[config.mk]
export PLATFORM = ihp-sg13g2
export DESIGN_NAME = disp_source_arbiter
export DESIGN_NICKNAME = d
export VERILOG_FILES = /design/src/rtl/disp_pkg.sv /design/src/rtl/prio_enc4.sv /design/src/rtl/disp_source_arbiter.sv
export SDC_FILE = /design/constraint.sdc
export NUM_CORES = 1
export LEC_CHECK = 0
export BUFFER_PORTS_ARGS = -buffer_cell sg13g2_buf_4
export CAP_MARGIN = 30
export CELL_PAD_IN_SITES_DETAIL_PLACEMENT = 0
export CELL_PAD_IN_SITES_GLOBAL_PLACEMENT = 1
export CORE_MARGIN = 20
export CORE_UTILIZATION = 38
export CTS_CLUSTER_SIZE = 4
export DETAILED_ROUTE_END_ITERATION = 12
export PLACE_DENSITY = 0.93
export RECOVER_POWER = 100
export SYNTH_ARGS = -nofsm -noshare
export SYNTH_HDL_FRONTEND = slang
export SYNTH_SLANG_ARGS = --single-unit
[constraint.sdc]
create_clock -name clk -period 3.1 [get_ports clk]
set_input_delay 0.465 -clock clk [delete_from_list [all_inputs] [get_ports clk]]
set_output_delay 0.465 -clock clk [all_outputs]
set_load 0.03 [all_outputs]
[src/rtl/disp_pkg.sv]
// Shared constants for the display source arbiter: source indices, FSM state
// encoding, BCD blank code and a small one-hot helper.
package disp_pkg;

  localparam int SRC_CLK  = 0;
  localparam int SRC_SW   = 1;
  localparam int SRC_EDIT = 2;
  localparam int SRC_ALM  = 3;

  localparam logic [3:0] BCD_BLANK = 4'hF;

  typedef enum logic [1:0] {
    ST_DEF    = 2'd0,
    ST_OWN    = 2'd1,
    ST_LINGER = 2'd2,
    ST_PEND   = 2'd3
  } arb_state_t;

  // Sources strictly above a one-hot owner, i.e. those allowed to preempt it.
  function automatic logic [3:0] above_mask(input logic [3:0] onehot);
    logic [3:0] at_or_below;
    at_or_below = {onehot[2:0], 1'b0} - 4'd1;
    return ~at_or_below;
  endfunction

endpackage

[src/rtl/prio_enc4.sv]
// Fixed-priority encoder, one-hot winner: alarm > edit > stopwatch > clock.
module prio_enc4
  import disp_pkg::*;
(
  input  logic [3:0] req,
  output logic [3:0] win
);

  always_comb begin
    // NOTE: default every always_comb output first so no path infers a latch.
    win = '0;
    if      (req[SRC_ALM])  win[SRC_ALM]  = 1'b1;
    else if (req[SRC_EDIT]) win[SRC_EDIT] = 1'b1;
    else if (req[SRC_SW])   win[SRC_SW]   = 1'b1;
    else if (req[SRC_CLK])  win[SRC_CLK]  = 1'b1;
  end

endmodule

[src/rtl/disp_source_arbiter.sv]
// Chooses which time source owns the 7-seg display; switches only on frame_sync.
// Optional DISP_ARB_BLANK_EN blanks the tubes for one frame after each switch.
module disp_source_arbiter
  import disp_pkg::*;
#(
  parameter int unsigned HOLD_CYC = 200_000_000,
  parameter int unsigned SRC_N    = 4
) (
  input  logic                   clk,
  input  logic                   rst,
  input  logic                   frame_sync,
  input  logic [SRC_N-1:0]       req,
  input  logic [SRC_N-1:0][23:0] src_data,
  input  logic [SRC_N-1:0][5:0]  src_blink,
  input  logic [SRC_N-1:0]       src_mode,
  output logic [SRC_N-1:0]       grant,
  output logic [23:0]            disp_data,
  output logic [5:0]             disp_blink,
  output logic                   disp_mode,
  output logic                   disp_blank
);

  localparam int unsigned     CNT_W    = (HOLD_CYC > 1) ? $clog2(HOLD_CYC) : 1;
  localparam logic [CNT_W-1:0] CNT_LAST = CNT_W'(HOLD_CYC - 1);

  arb_state_t       state;
  logic [CNT_W-1:0] cnt;
  logic             low_q;
  logic [3:0]       eff_req;
  logic [3:0]       cand;
  logic [3:0]       winner;
  logic             owner_req;
  logic             expired;
  logic             hold;
  logic             switch_now;
  logic [23:0]      sel_data;
  logic [5:0]       sel_blink;
  logic             sel_mode;

  // While the owner still holds (requesting or lingering), only higher sources
  // compete with it; once the linger expires every requester, plus clock, does.
  always_comb begin
    eff_req          = req;
    eff_req[SRC_CLK] = 1'b1;
    owner_req        = |(eff_req & grant);
    expired          = (state == ST_LINGER || state == ST_PEND) && low_q &&
                       (cnt == CNT_LAST);
    hold             = owner_req || !expired;
    cand             = hold ? ((eff_req & above_mask(grant)) | grant) : eff_req;
  end

  prio_enc4 u_prio (
    .req (cand),
    .win (winner)
  );

  assign switch_now = frame_sync && (winner != grant);

  always_comb begin
    sel_data  = '0;
    sel_blink = '0;
    sel_mode  = 1'b0;
    for (int i = 0; i < int'(SRC_N); i++) begin
      if (grant[i]) begin
        sel_data  = sel_data  | src_data[i];
        sel_blink = sel_blink | src_blink[i];
        sel_mode  = sel_mode  | src_mode[i];
      end
    end
  end

  // NOTE: sequential state uses non-blocking assignments so every register
  // samples pre-edge values regardless of statement order.
  always_ff @(posedge clk or negedge rst) begin
    if (!rst) begin
      state      <= ST_DEF;
      grant      <= SRC_N'(1);
      cnt        <= '0;
      low_q      <= 1'b0;
      disp_data  <= 24'h000000;
      disp_blink <= '0;
      disp_mode  <= 1'b1;
    end else begin
      disp_data  <= sel_data;
      disp_blink <= sel_blink;
      disp_mode  <= sel_mode;

      if (winner == grant) begin
        state <= grant[SRC_CLK] ? ST_DEF : (owner_req ? ST_OWN : ST_LINGER);
      end else if (frame_sync) begin
        grant <= winner;
        state <= winner[SRC_CLK] ? ST_DEF : ST_OWN;
      end else begin
        state <= ST_PEND;
      end

      // First low cycle only arms the linger; counting starts the cycle after.
      if (switch_now || owner_req) begin
        cnt   <= '0;
        low_q <= 1'b0;
      end else begin
        low_q <= 1'b1;
        if (low_q && cnt != CNT_LAST) cnt <= cnt + 1'b1;
      end
    end
  end

`ifdef DISP_ARB_BLANK_EN
  always_ff @(posedge clk or negedge rst) begin
    if (!rst) begin
      disp_blank <= 1'b0;
    end else if (switch_now) begin
      disp_blank <= 1'b1;
    end else if (frame_sync) begin
      disp_blank <= 1'b0;
    end
  end
`else
  assign disp_blank = 1'b0;
`endif

endmodule

==> metrics.cfg, run 1 <==
[run_status]
status = finished with violations
violations = max-fanout violations

[sta]
slew_violations = 0
fin_crit_sh = 0.845
skew_ns = 0.00779
rsz0062_at_grt = false
drv_fanout = 1
min_period_ns = 2.62
fmax_ghz = 0.382
fin_hold_ws_ns = 0.306
slew_headroom = 0.781
hold_viol = 0
setup_viol = 0
worstMarginPinSlew_ns = 0.548
tns_ns = 0

[global_routing]
grt_max_degree = 17
grt_pass1_wl_mm = 27.5
grt_usage = 0.0895
grt_pass1_vias = 3592
grt_overflow = 0
antenna_found_initial = 0

[worst_setup_path]
arrival_ns = 2.83
slowest_delay_ns = 0.38
cp_slowest_cell = nand4_1
cp_num_cells = 10
cp-start-kind = flop
crit_chain = nand4_1 -> nor4_1 -> nand4_1 -> a221oi_1 -> nand3b_1 -> a221oi_1 -> or3_1 -> buf_1 -> buf_1 -> nor2_1
worstPathMaxFanout = 8
required_ns = 3.31
setup.worst_path.class = reg2reg
crit_family = simple AND/OR/NAND/NOR gates
end_kind = flop
crit_buf_inv = 2
r2r_cells = 10

[placement]
dp.cells = 543
hpwl_mm = 15.4
dpl_cell_area_um2 = 8630
place_congestion = 0.608
io_buffers = 164

[synthesis]
synth_area_um2 = 6230
synth_common_cells = dfrbpq_1 (65), a22oi_1 (64), nand2_1 (47)
synth.most_common_cell = dfrbpq_1
synth_top_cell_by_area = dfrbpq_1
synth_seq_cells = 65
yosys.area.top_type_share = 0.512
yosys_most_used_dff = dfrbpq_1
ys_seq_area_frac = 0.512
synth.avg_cell_area_um2 = 17.2
ys_types = 31
syn_nets = 494
syn_inst = 363
yosys_warnings = 1
synth.area.top_cells = dfrbpq_1 (51%), a22oi_1 (11%), nand2_1 (5.5%)

[min_path]
hold_path.class = in2reg
min_path_cells = 2

[drt]
dr.first_iter.drc_count = 268
drc = 0
routed_via_density = 6.07
routed_wirelength_mm = 18.2
wl_per_cell_um = 31.6
ant_nets = 0
first_pass_iters = 4
vias = 3491

[floorplan]
fp.dieArea_um2 = 28200
taps = 0
fp.dieW_um = 168
fp.coreArea_um2 = 15900
rows = 33
start_util = 0.391
io_pins = 167
die_h_um = 168

[clock_tree]
cts_resized = 0
root_buffer = buf_4
cts-htree-levels = 4
cts_setup_buffers = 0
clk_latency_ns = 0.34
clk_path_buf_depth = 2
clkSinkCount = 65
cts_inserted_buffers = 17
path_clk_slew_ns = 0.03
cts_tree = built
cts_hold_buf = 0

[pwr]
p_leak_nw = 510
p_per_area_nw_per_um2 = 279
irDropWorstVdd_mv = 2.94

[layout]
final_area_um2 = 8810
nNetsFinal = 693
fillers = 873
final_cells = 575
drive_gt1_frac = 0.277
diodes = 0
area_growth_pct = 41.5

[flow_run]
maxCapViolations = 0

-- power breakdown --
part / switching (W) / total, W / internal, W
registers: 0.0000264 / 0.00130 / 0.00127
logic: 0.000313 / 0.000502 / 0.000189
clock network: 0.000250 / 0.000654 / 0.000403
total: 0.000590 / 0.00246 / 0.00186
-- state kept, by name (all words and copies together), names as in the netlist --
signal      flops
disp_blink      6
state           1
disp_mode       1
cnt            28
grant           4
low_q           1
disp_data      24
-- cells by family (layout without fill, tap and decap cells) --
| kind of cell | after synthesis | count (layout) | synth area share |
|---|---|---|---|
| AND/OR/NAND/NOR | 146 | 146 | 0.213 |
| AO/OA/AOI/OAI | 81 | 81 | 0.142 |
| flip-flops | 65 | 65 | 0.512 |
| buffers and inverters | 37 | 249 | 0.0533 |
| XOR/XNOR | 29 | 29 | 0.0676 |
| multiplexers | 4 | 4 | 0.0117 |
| other | 1 | 1 | 0.00117 |
-- final cells by class --
type,count,area (um2),share of cell area
clock buffers,17,392,0.0445
tie cells,1,7.26,0.000824
flip-flops and latches,65,3180,0.361
repair buffers,200,2380,0.270
inverters,17,92.5,0.0105
multi-input cells,260,2670,0.303
clock inverters,15,81.6,0.00927
-- worst paths after layout --
check	start	endpoint	slack, ns
setup / recovery	cnt[6]	cnt[0]	0.48
hold / removal	frame_sync	grant[2]	0.31
setup reg to reg	cnt[6]	cnt[0]	0.48
hold reg to reg	cnt[7]	cnt[7]	0.34
max in group asynchronous	rst	disp_data[22]	1.98
min in group asynchronous	rst	cnt[6]	0.40
-- placed cells by master, fill, tap and decap left out, types with 9 or more instances in the layout --
cell / count
and2_1: 10
nand2_1: 47
buf_4: 129
buf_1: 72
buf_8: 16
dfrbpq_1: 65
a22oi_1: 64
nand4_1: 12
nand3_1: 9
nor2_2: 14
nor2_1: 25
xnor2_1: 17
inv_1: 32
xor2_1: 12
-- metal layers --
| layer | part of all wire | up-vias | wire length (um) | track usage |
|---|---|---|---|---|
| Metal5 | 0 | - | 0 | 0 |
| Metal4 | 0.045 | 0 | 808 | 0 |
| Metal3 | 0.38 | 117 | 6880 | 0.122 |
| Metal2 | 0.58 | 1609 | 10500 | 0.252 |
| Metal1 | - | 1765 | - | - |
-- worst register-to-register path: stages (launching register included) --
cell and delay [ns]:
dfrbpq_1 0.21, nand4_1 0.28, nor4_1 0.32, nand4_1 0.38, a221oi_1 0.33, nand3b_1 0.16, a221oi_1 0.11, or3_1 0.25
buf_1 0.15, buf_1 0.20, nor2_1 0.10
-- per-stage QoR --
stage / utilization / setup slack [ns] / total power, W
2_1_floorplan: - / 1.12 / 0.00161
3_3_place_gp: 0.542 / 0.588 / 0.00188
3_5_place_dp: 0.542 / 0.518 / 0.00189
4_1_cts: 0.572 / 0.552 / 0.00255
5_1_grt: 0.553 / 0.312 / 0.00255
6_report: 0.553 / 0.481 / 0.00246
(Power assumes the default switching activity.)
==> run 2: changes to the inputs <==
--- a/config.mk
+++ b/config.mk
@@ -10,10 +10,10 @@
 export CELL_PAD_IN_SITES_DETAIL_PLACEMENT = 0
 export CELL_PAD_IN_SITES_GLOBAL_PLACEMENT = 1
 export CORE_MARGIN = 20
-export CORE_UTILIZATION = 38
+export CORE_UTILIZATION = 34
 export CTS_CLUSTER_SIZE = 4
 export DETAILED_ROUTE_END_ITERATION = 12
-export PLACE_DENSITY = 0.93
+export PLACE_DENSITY = 0.88
 export RECOVER_POWER = 100
 export SYNTH_ARGS = -nofsm -noshare
 export SYNTH_HDL_FRONTEND = slang
==> constraint.sdc (replaced) <==
create_clock -name clk -period 2.2 [get_ports clk]
set_input_delay 0.33 -clock clk [delete_from_list [all_inputs] [get_ports clk]]
set_output_delay 0.33 -clock clk [all_outputs]
set_load 0.03 [all_outputs]
==> run 2 against run 1 <==
- the flow still finishes with violations (max-fanout violations)
- power grew 41%
- worst hold slack lost 0.15 ns
- cell count grew 1.2%
- worst setup slack lost 0.31 ns
- flip-flop and latch count is the same
- largest power group unchanged
==> metrics.cfg, run 2 (synthesis results as in run 1) <==
[run_status]
status = finished with violations
violations = max-fanout violations

[worst_setup_path]
r2r-end = cnt[5]
rrSetupSlack_ns = 0.17  ; -0.31 ns
cp_slowest_cell = a221oi_1
cp-start-kind = flop
cpMostUsedCell = nand4_1
slowest_delay_ns = 0.24  ; -0.14 ns
setup.worst_path.class = reg2reg
worstPathMaxFanout = 8  ; unchanged
crit_chain = nand4_1 -> nor4_2 -> nand4_1 -> a221oi_1 -> buf_1 -> a21o_1 -> o21ai_1 -> or3_2 -> buf_2 -> nor2_1
end_kind = flop
required_ns = 2.40  ; -0.91 ns
rr_startpoint = cnt[6]
r2r_cells = 10  ; unchanged
arrival_ns = 2.23  ; -0.60 ns

[global_routing]
gr-usage-metal2 = 0.226  ; -0.0255
grt_max_degree = 17  ; unchanged
antenna_found_initial = 0  ; unchanged
grt_busiest_layer = Metal2
grt_pass1_wl_mm = 26.9  ; -2.3%
metal4_usage = 0  ; unchanged
metal3_usage = 0.108  ; -0.0147
grt_pass1_vias = 3596  ; +0.11%
grt_usage = 0.0798  ; -0.00966
grt_overflow = 0  ; unchanged

[clock_tree]
cts_hold_buf = 0  ; unchanged
clk_path_buf_depth = 2  ; unchanged
path_clk_slew_ns = 0.03  ; about the same
root_buffer = buf_4
cts_inserted_buffers = 17  ; unchanged
cts-htree-levels = 4  ; unchanged
cts_tree = built
clkSinkCount = 65  ; unchanged
clk_latency_ns = 0.33  ; about the same

[sta]
fin_crit_sh = 0.923  ; +0.0779
fmax_ghz = 0.493  ; +29%
setup_viol = 0  ; unchanged
tns_ns = 0  ; unchanged
hold_viol = 0  ; unchanged
min_period_ns = 2.03  ; -0.589 ns
slew_violations = 0  ; unchanged
fin_hold_ws_ns = 0.155  ; -0.151 ns
skew_ns = 0.00430  ; -0.00349 ns
drv_fanout = 1  ; unchanged
rsz0062_at_grt = false
worstMarginPinSlew_ns = 0.281  ; -0.267 ns
slew_headroom = 0.888  ; +0.106

[drt]
vias = 3495  ; +0.11%
routed_wirelength_mm = 18.0  ; -0.75%
wl_per_cell_um = 31.0  ; -1.9%
drc = 0  ; unchanged
dr.first_iter.drc_count = 197  ; -26%
first_pass_iters = 4  ; unchanged
ant_nets = 0  ; unchanged
routed_via_density = 6.01  ; -1.1%

[layout]
fillers = 1068  ; +22%
final_common_cell = buf_4
top_register = cnt
reg.largest.list = cnt: 28 flops, disp_data: 24 flops, disp_blink: 6 flops
area_growth_pct = 41.8
nNetsFinal = 700  ; +1.0%
final_cell_mix = buf_4 (129), buf_1 (76), dfrbpq_1 (65)
drive_gt1_frac = 0.259  ; -0.0171
largest_reg_flops = 28  ; unchanged
diodes = 0  ; unchanged

[min_path]
min_path_cells = 2  ; unchanged
hold_path.class = in2reg
hp-start = frame_sync
whs_endpoint = grant[2]

[floorplan]
io_pins = 167  ; unchanged
fp.coreArea_um2 = 17800  ; +12%
die_h_um = 175  ; +4.4%
taps = 0  ; unchanged
rows = 35  ; +6.1%
start_util = 0.349  ; -0.0420
fp.dieArea_um2 = 30700  ; +8.9%
fp.dieW_um = 175  ; +4.4%

[pwr]
irDropWorstVdd_mv = 8.70  ; +200%
p_per_area_nw_per_um2 = 391  ; +40%
p_leak_nw = 620  ; +22%

[placement]
place_congestion = 0.601  ; -1.2%
io_buffers = 164  ; unchanged
hpwl_mm = 15.4  ; -0.17%

[flow_run]
maxCapViolations = 0  ; unchanged

run 2: changes by cell type in the layout (fill, tap and decap cells not counted), moves of 3 or more:
cell / previous run / this run
nor2_2: 14 / 1
buf_2: 0 / 3
buf_1: 72 / 76
nor2_1: 25 / 38
run 2: worst max path at each step:
stage / start / end / slack [ns]
detailed placement: req[1] / cnt[11] / 0.06
CTS: cnt[6] / cnt[11] / 0.05
finish: cnt[6] / cnt[5] / 0.17
global route: cnt[6] / cnt[5] / 0.02
floorplan: cnt[6] / cnt[16] / 0.32
global placement: req[1] / cnt[14] / 0.12
run 2: where the power goes:
part	switching (W)	internal [W]
clock network	0.000355	0.000568
logic	0.000426	0.000270
registers	0.0000386	0.00179
total	0.000819	0.00263
run 2: layout make-up:
class	count	area, um2	share of cell area
timing repair buffer	207	2440	0.276
tie	1	7.26	0.000822
inverter	17	92.5	0.0105
clock inverter	15	81.6	0.00925
multi-input combinational	260	2640	0.299
clock buffer	17	392	0.0444
sequential	65	3180	0.361
run 2: critical path, delay by kind of cell (launching register included):
family	cells	cell delay (ns)
buf+inv	2	0.29
compound gates	3	0.42
simple gates	5	1.00
flops	1	0.21
run 2: timing repair:
| action | 4_1_cts | 5_1_grt |
|---|---|---|
| hold endpoints to repair | 0 | 0 |
| endpoints found under the setup margin | 0 | 24 |
| setup buffers | 0 | 2 |
| resized for setup | 0 | 1 |
run 2: stage by stage:
step	std cells	area [um2]	setup WS [ns]	total power (W)	utilization
5_1_grt	582	8830	0.0171	0.00359	0.495
2_1_floorplan	363	6230	0.324	0.00227	-
6_report	582	8830	0.170	0.00345	0.495
3_3_place_gp	548	8670	0.120	0.00265	0.486
4_1_cts	580	9150	0.0546	0.00359	0.513
3_5_place_dp	548	8670	0.0586	0.00266	0.486
run 2: routing by layer:
| layer | wire length (um) | part of all wire |
|---|---|---|
| Metal2 | 10500 | 0.58 |
| Metal3 | 6830 | 0.38 |
| Metal4 | 715 | 0.040 |
| Metal5 | 0 | 0 |
==> run 3: changes to the inputs <==
--- a/config.mk
+++ b/config.mk
@@ -13,8 +13,8 @@
 export CORE_UTILIZATION = 34
 export CTS_CLUSTER_SIZE = 4
 export DETAILED_ROUTE_END_ITERATION = 12
-export PLACE_DENSITY = 0.88
-export RECOVER_POWER = 100
+export PLACE_DENSITY_LB_ADDON = 0.1
+export RECOVER_POWER = 25
 export SYNTH_ARGS = -nofsm -noshare
 export SYNTH_HDL_FRONTEND = slang
 export SYNTH_SLANG_ARGS = --single-unit
==> run 3 against run 2 <==
- the run still ends with max-fanout violations unresolved
- via count increased by 0.23%
- utilization increased by 2.3 points
- worst hold slack improved by 0.0010 ns
- global-route usage increased by 0.21 points
- maximum frequency decreased by 1.4%
- combinational power increased by 16%
- non-clock buffer count increased by 7
- sequential share of layout area decreased by 1.6 points
- largest cell class unchanged
- largest power group unchanged
==> metrics.cfg, run 3 (synthesis results as in run 1) <==
[run_status]
status = finished with violations
violations = max-fanout violations

[clock_tree]
root_buffer = buf_4
cts_tree = built
cts_inserted_buffers = 17  ; unchanged
clk_path_buf_depth = 2  ; unchanged
cts-htree-levels = 4  ; unchanged
clkSinkCount = 65  ; unchanged
cts_hold_buf = 0  ; unchanged
path_clk_slew_ns = 0.03  ; about the same
clk_latency_ns = 0.33  ; about the same

[layout]
final_cells = 589  ; +1.2%
final_area_um2 = 9240  ; +4.6%
reg.largest.list = cnt: 28 flops, disp_data: 24 flops, disp_blink: 6 flops
drive_gt1_frac = 0.350  ; +0.0903
diodes = 0  ; unchanged
final_cell_mix = buf_4 (165), dfrbpq_1 (65), a22oi_1 (64)
final_util = 0.518  ; +0.0227
largest_reg_flops = 28  ; unchanged
area_growth_pct = 48.3
final_common_cell = buf_4
fillers = 1037  ; -2.9%
nNetsFinal = 707  ; +1.0%
top_register = cnt

[sta]
slew_violations = 0  ; unchanged
skew_ns = 0.00619  ; +0.00189 ns
drv_fanout = 1  ; unchanged
hold_viol = 0  ; unchanged
setup_viol = 0  ; unchanged
worstMarginPinSlew_ns = 0.316  ; +0.0350 ns
fin_ws_ns = 0.141  ; -0.0293 ns
fin_crit_sh = 0.936  ; +0.0133
slew_headroom = 0.874  ; -0.0140
min_period_ns = 2.06  ; +0.0293 ns
tns_ns = 0  ; unchanged
fmax_ghz = 0.486  ; -1.4%

[drt]
vias = 3503  ; +0.23%
first_pass_iters = 4  ; unchanged
routed_via_density = 5.95  ; -0.96%
drc = 0  ; unchanged
ant_nets = 0  ; unchanged
wl_per_cell_um = 31.4  ; +1.3%
dr.first_iter.drc_count = 248  ; +26%
routed_wirelength_mm = 18.5  ; +2.6%

[worst_setup_path]
slowest_delay_ns = 0.21  ; -0.03 ns
required_ns = 2.41  ; about the same
crit_buf_inv = 5  ; +3
end_kind = flop
arrival_ns = 2.27  ; +0.04 ns
cp-start-kind = flop
worstPathMaxFanout = 8  ; unchanged
crit_family = simple AND/OR/NAND/NOR gates
cp_slowest_cell = nor4_2
setup.worst_path.class = reg2reg
crit_chain = nand4_1 -> buf_4 -> nor4_2 -> nand4_1 -> buf_1 -> a221oi_1 -> buf_1 -> a21o_1 -> o21ai_1 -> or3_1 -> buf_2 -> buf_8 -> nor2_1

[flow_run]
maxCapViolations = 0  ; unchanged

[min_path]
hold_path.class = in2reg

[global_routing]
grt_pass1_vias = 3585  ; -0.31%
grt_max_degree = 17  ; unchanged
grt_pass1_wl_mm = 27.4  ; +2.0%
antenna_found_initial = 0  ; unchanged
grt_usage = 0.0819  ; +0.00208
grt_overflow = 0  ; unchanged

[placement]
hpwl_mm = 15.2  ; -1.2%
io_buffers = 164  ; unchanged
dp.cells = 551  ; +0.55%
place_ws_ns = 0.106  ; +0.0472 ns
dpl_cell_area_um2 = 8710  ; +0.40%
place_congestion = 0.577  ; -4.0%

[floorplan]
fp.dieArea_um2 = 30700  ; unchanged
taps = 0  ; unchanged
rows = 35  ; unchanged
start_util = 0.349  ; unchanged
io_pins = 167  ; unchanged
die_h_um = 175  ; unchanged
fp.coreArea_um2 = 17800  ; unchanged
fp.dieW_um = 175  ; unchanged

[pwr]
p_leak_nw = 604  ; -2.5%
irDropWorstVdd_mv = 15.3  ; +75%
p_per_area_nw_per_um2 = 387  ; -0.97%

[run 3: cell count changes in the layout (fill, tap and decap cells not counted), moves of 2 or more]
cell / before / now
buf_2: 3 / 1
buf_4: 129 / 165
buf_1: 76 / 48
nor2_2: 1 / 20
nor2_1: 38 / 19
[run 3: routing by layer]
metal	wire length, um	global-route usage	part of all wire	vias to the layer above
Metal1	-	-	-	1791
Metal5	0	0	0	-
Metal3	7080	0.111	0.38	66
Metal2	10800	0.232	0.58	1646
Metal4	625	0	0.034	0
[run 3: metrics by stage]
stage	hold slack [ns]	total power [W]
detailed placement	0.328	0.00267
global route	0.130	0.00373
CTS	0.137	0.00361
floorplan	0.309	0.00227
finish	0.156	0.00357
global placement	0.328	0.00266
[run 3: area by class of cell]
| class | count | area, um2 | area share |
|---|---|---|---|
| Clock inverter | 15 | 81.6 | 0.00884 |
| Clock buffer | 17 | 392 | 0.0424 |
| Tie cell | 1 | 7.26 | 0.000786 |
| Inverter | 17 | 94.3 | 0.0102 |
| Sequential cell | 65 | 3180 | 0.345 |
| Multi-Input combinational cell | 260 | 2710 | 0.294 |
| Timing Repair Buffer | 214 | 2760 | 0.299 |
[run 3: worst paths after layout]
check                           start  cells past startpoint             to  slack, ns
max in group asynchronous         rst                      3  disp_data[15]       1.34
setup reg to reg               cnt[6]                     13         cnt[5]       0.14
setup / recovery               cnt[6]                     13         cnt[5]       0.14
min in group asynchronous         rst                      1        cnt[21]       0.33
hold / removal             frame_sync                      2       grant[2]       0.16
hold reg to reg                cnt[7]                      2         cnt[7]       0.34
[run 3: where the power goes]
group | switching, W | internal (W) | total, W
registers | 0.0000455 | 0.00179 | 0.00184
logic | 0.000434 | 0.000370 | 0.000805
clock network | 0.000363 | 0.000567 | 0.000931
[run 3: what timing repair did]
item | CTS | global route
gates resized for setup | 0 | 1
setup buffers | 0 | 6
setup endpoints to repair | 0 | 27
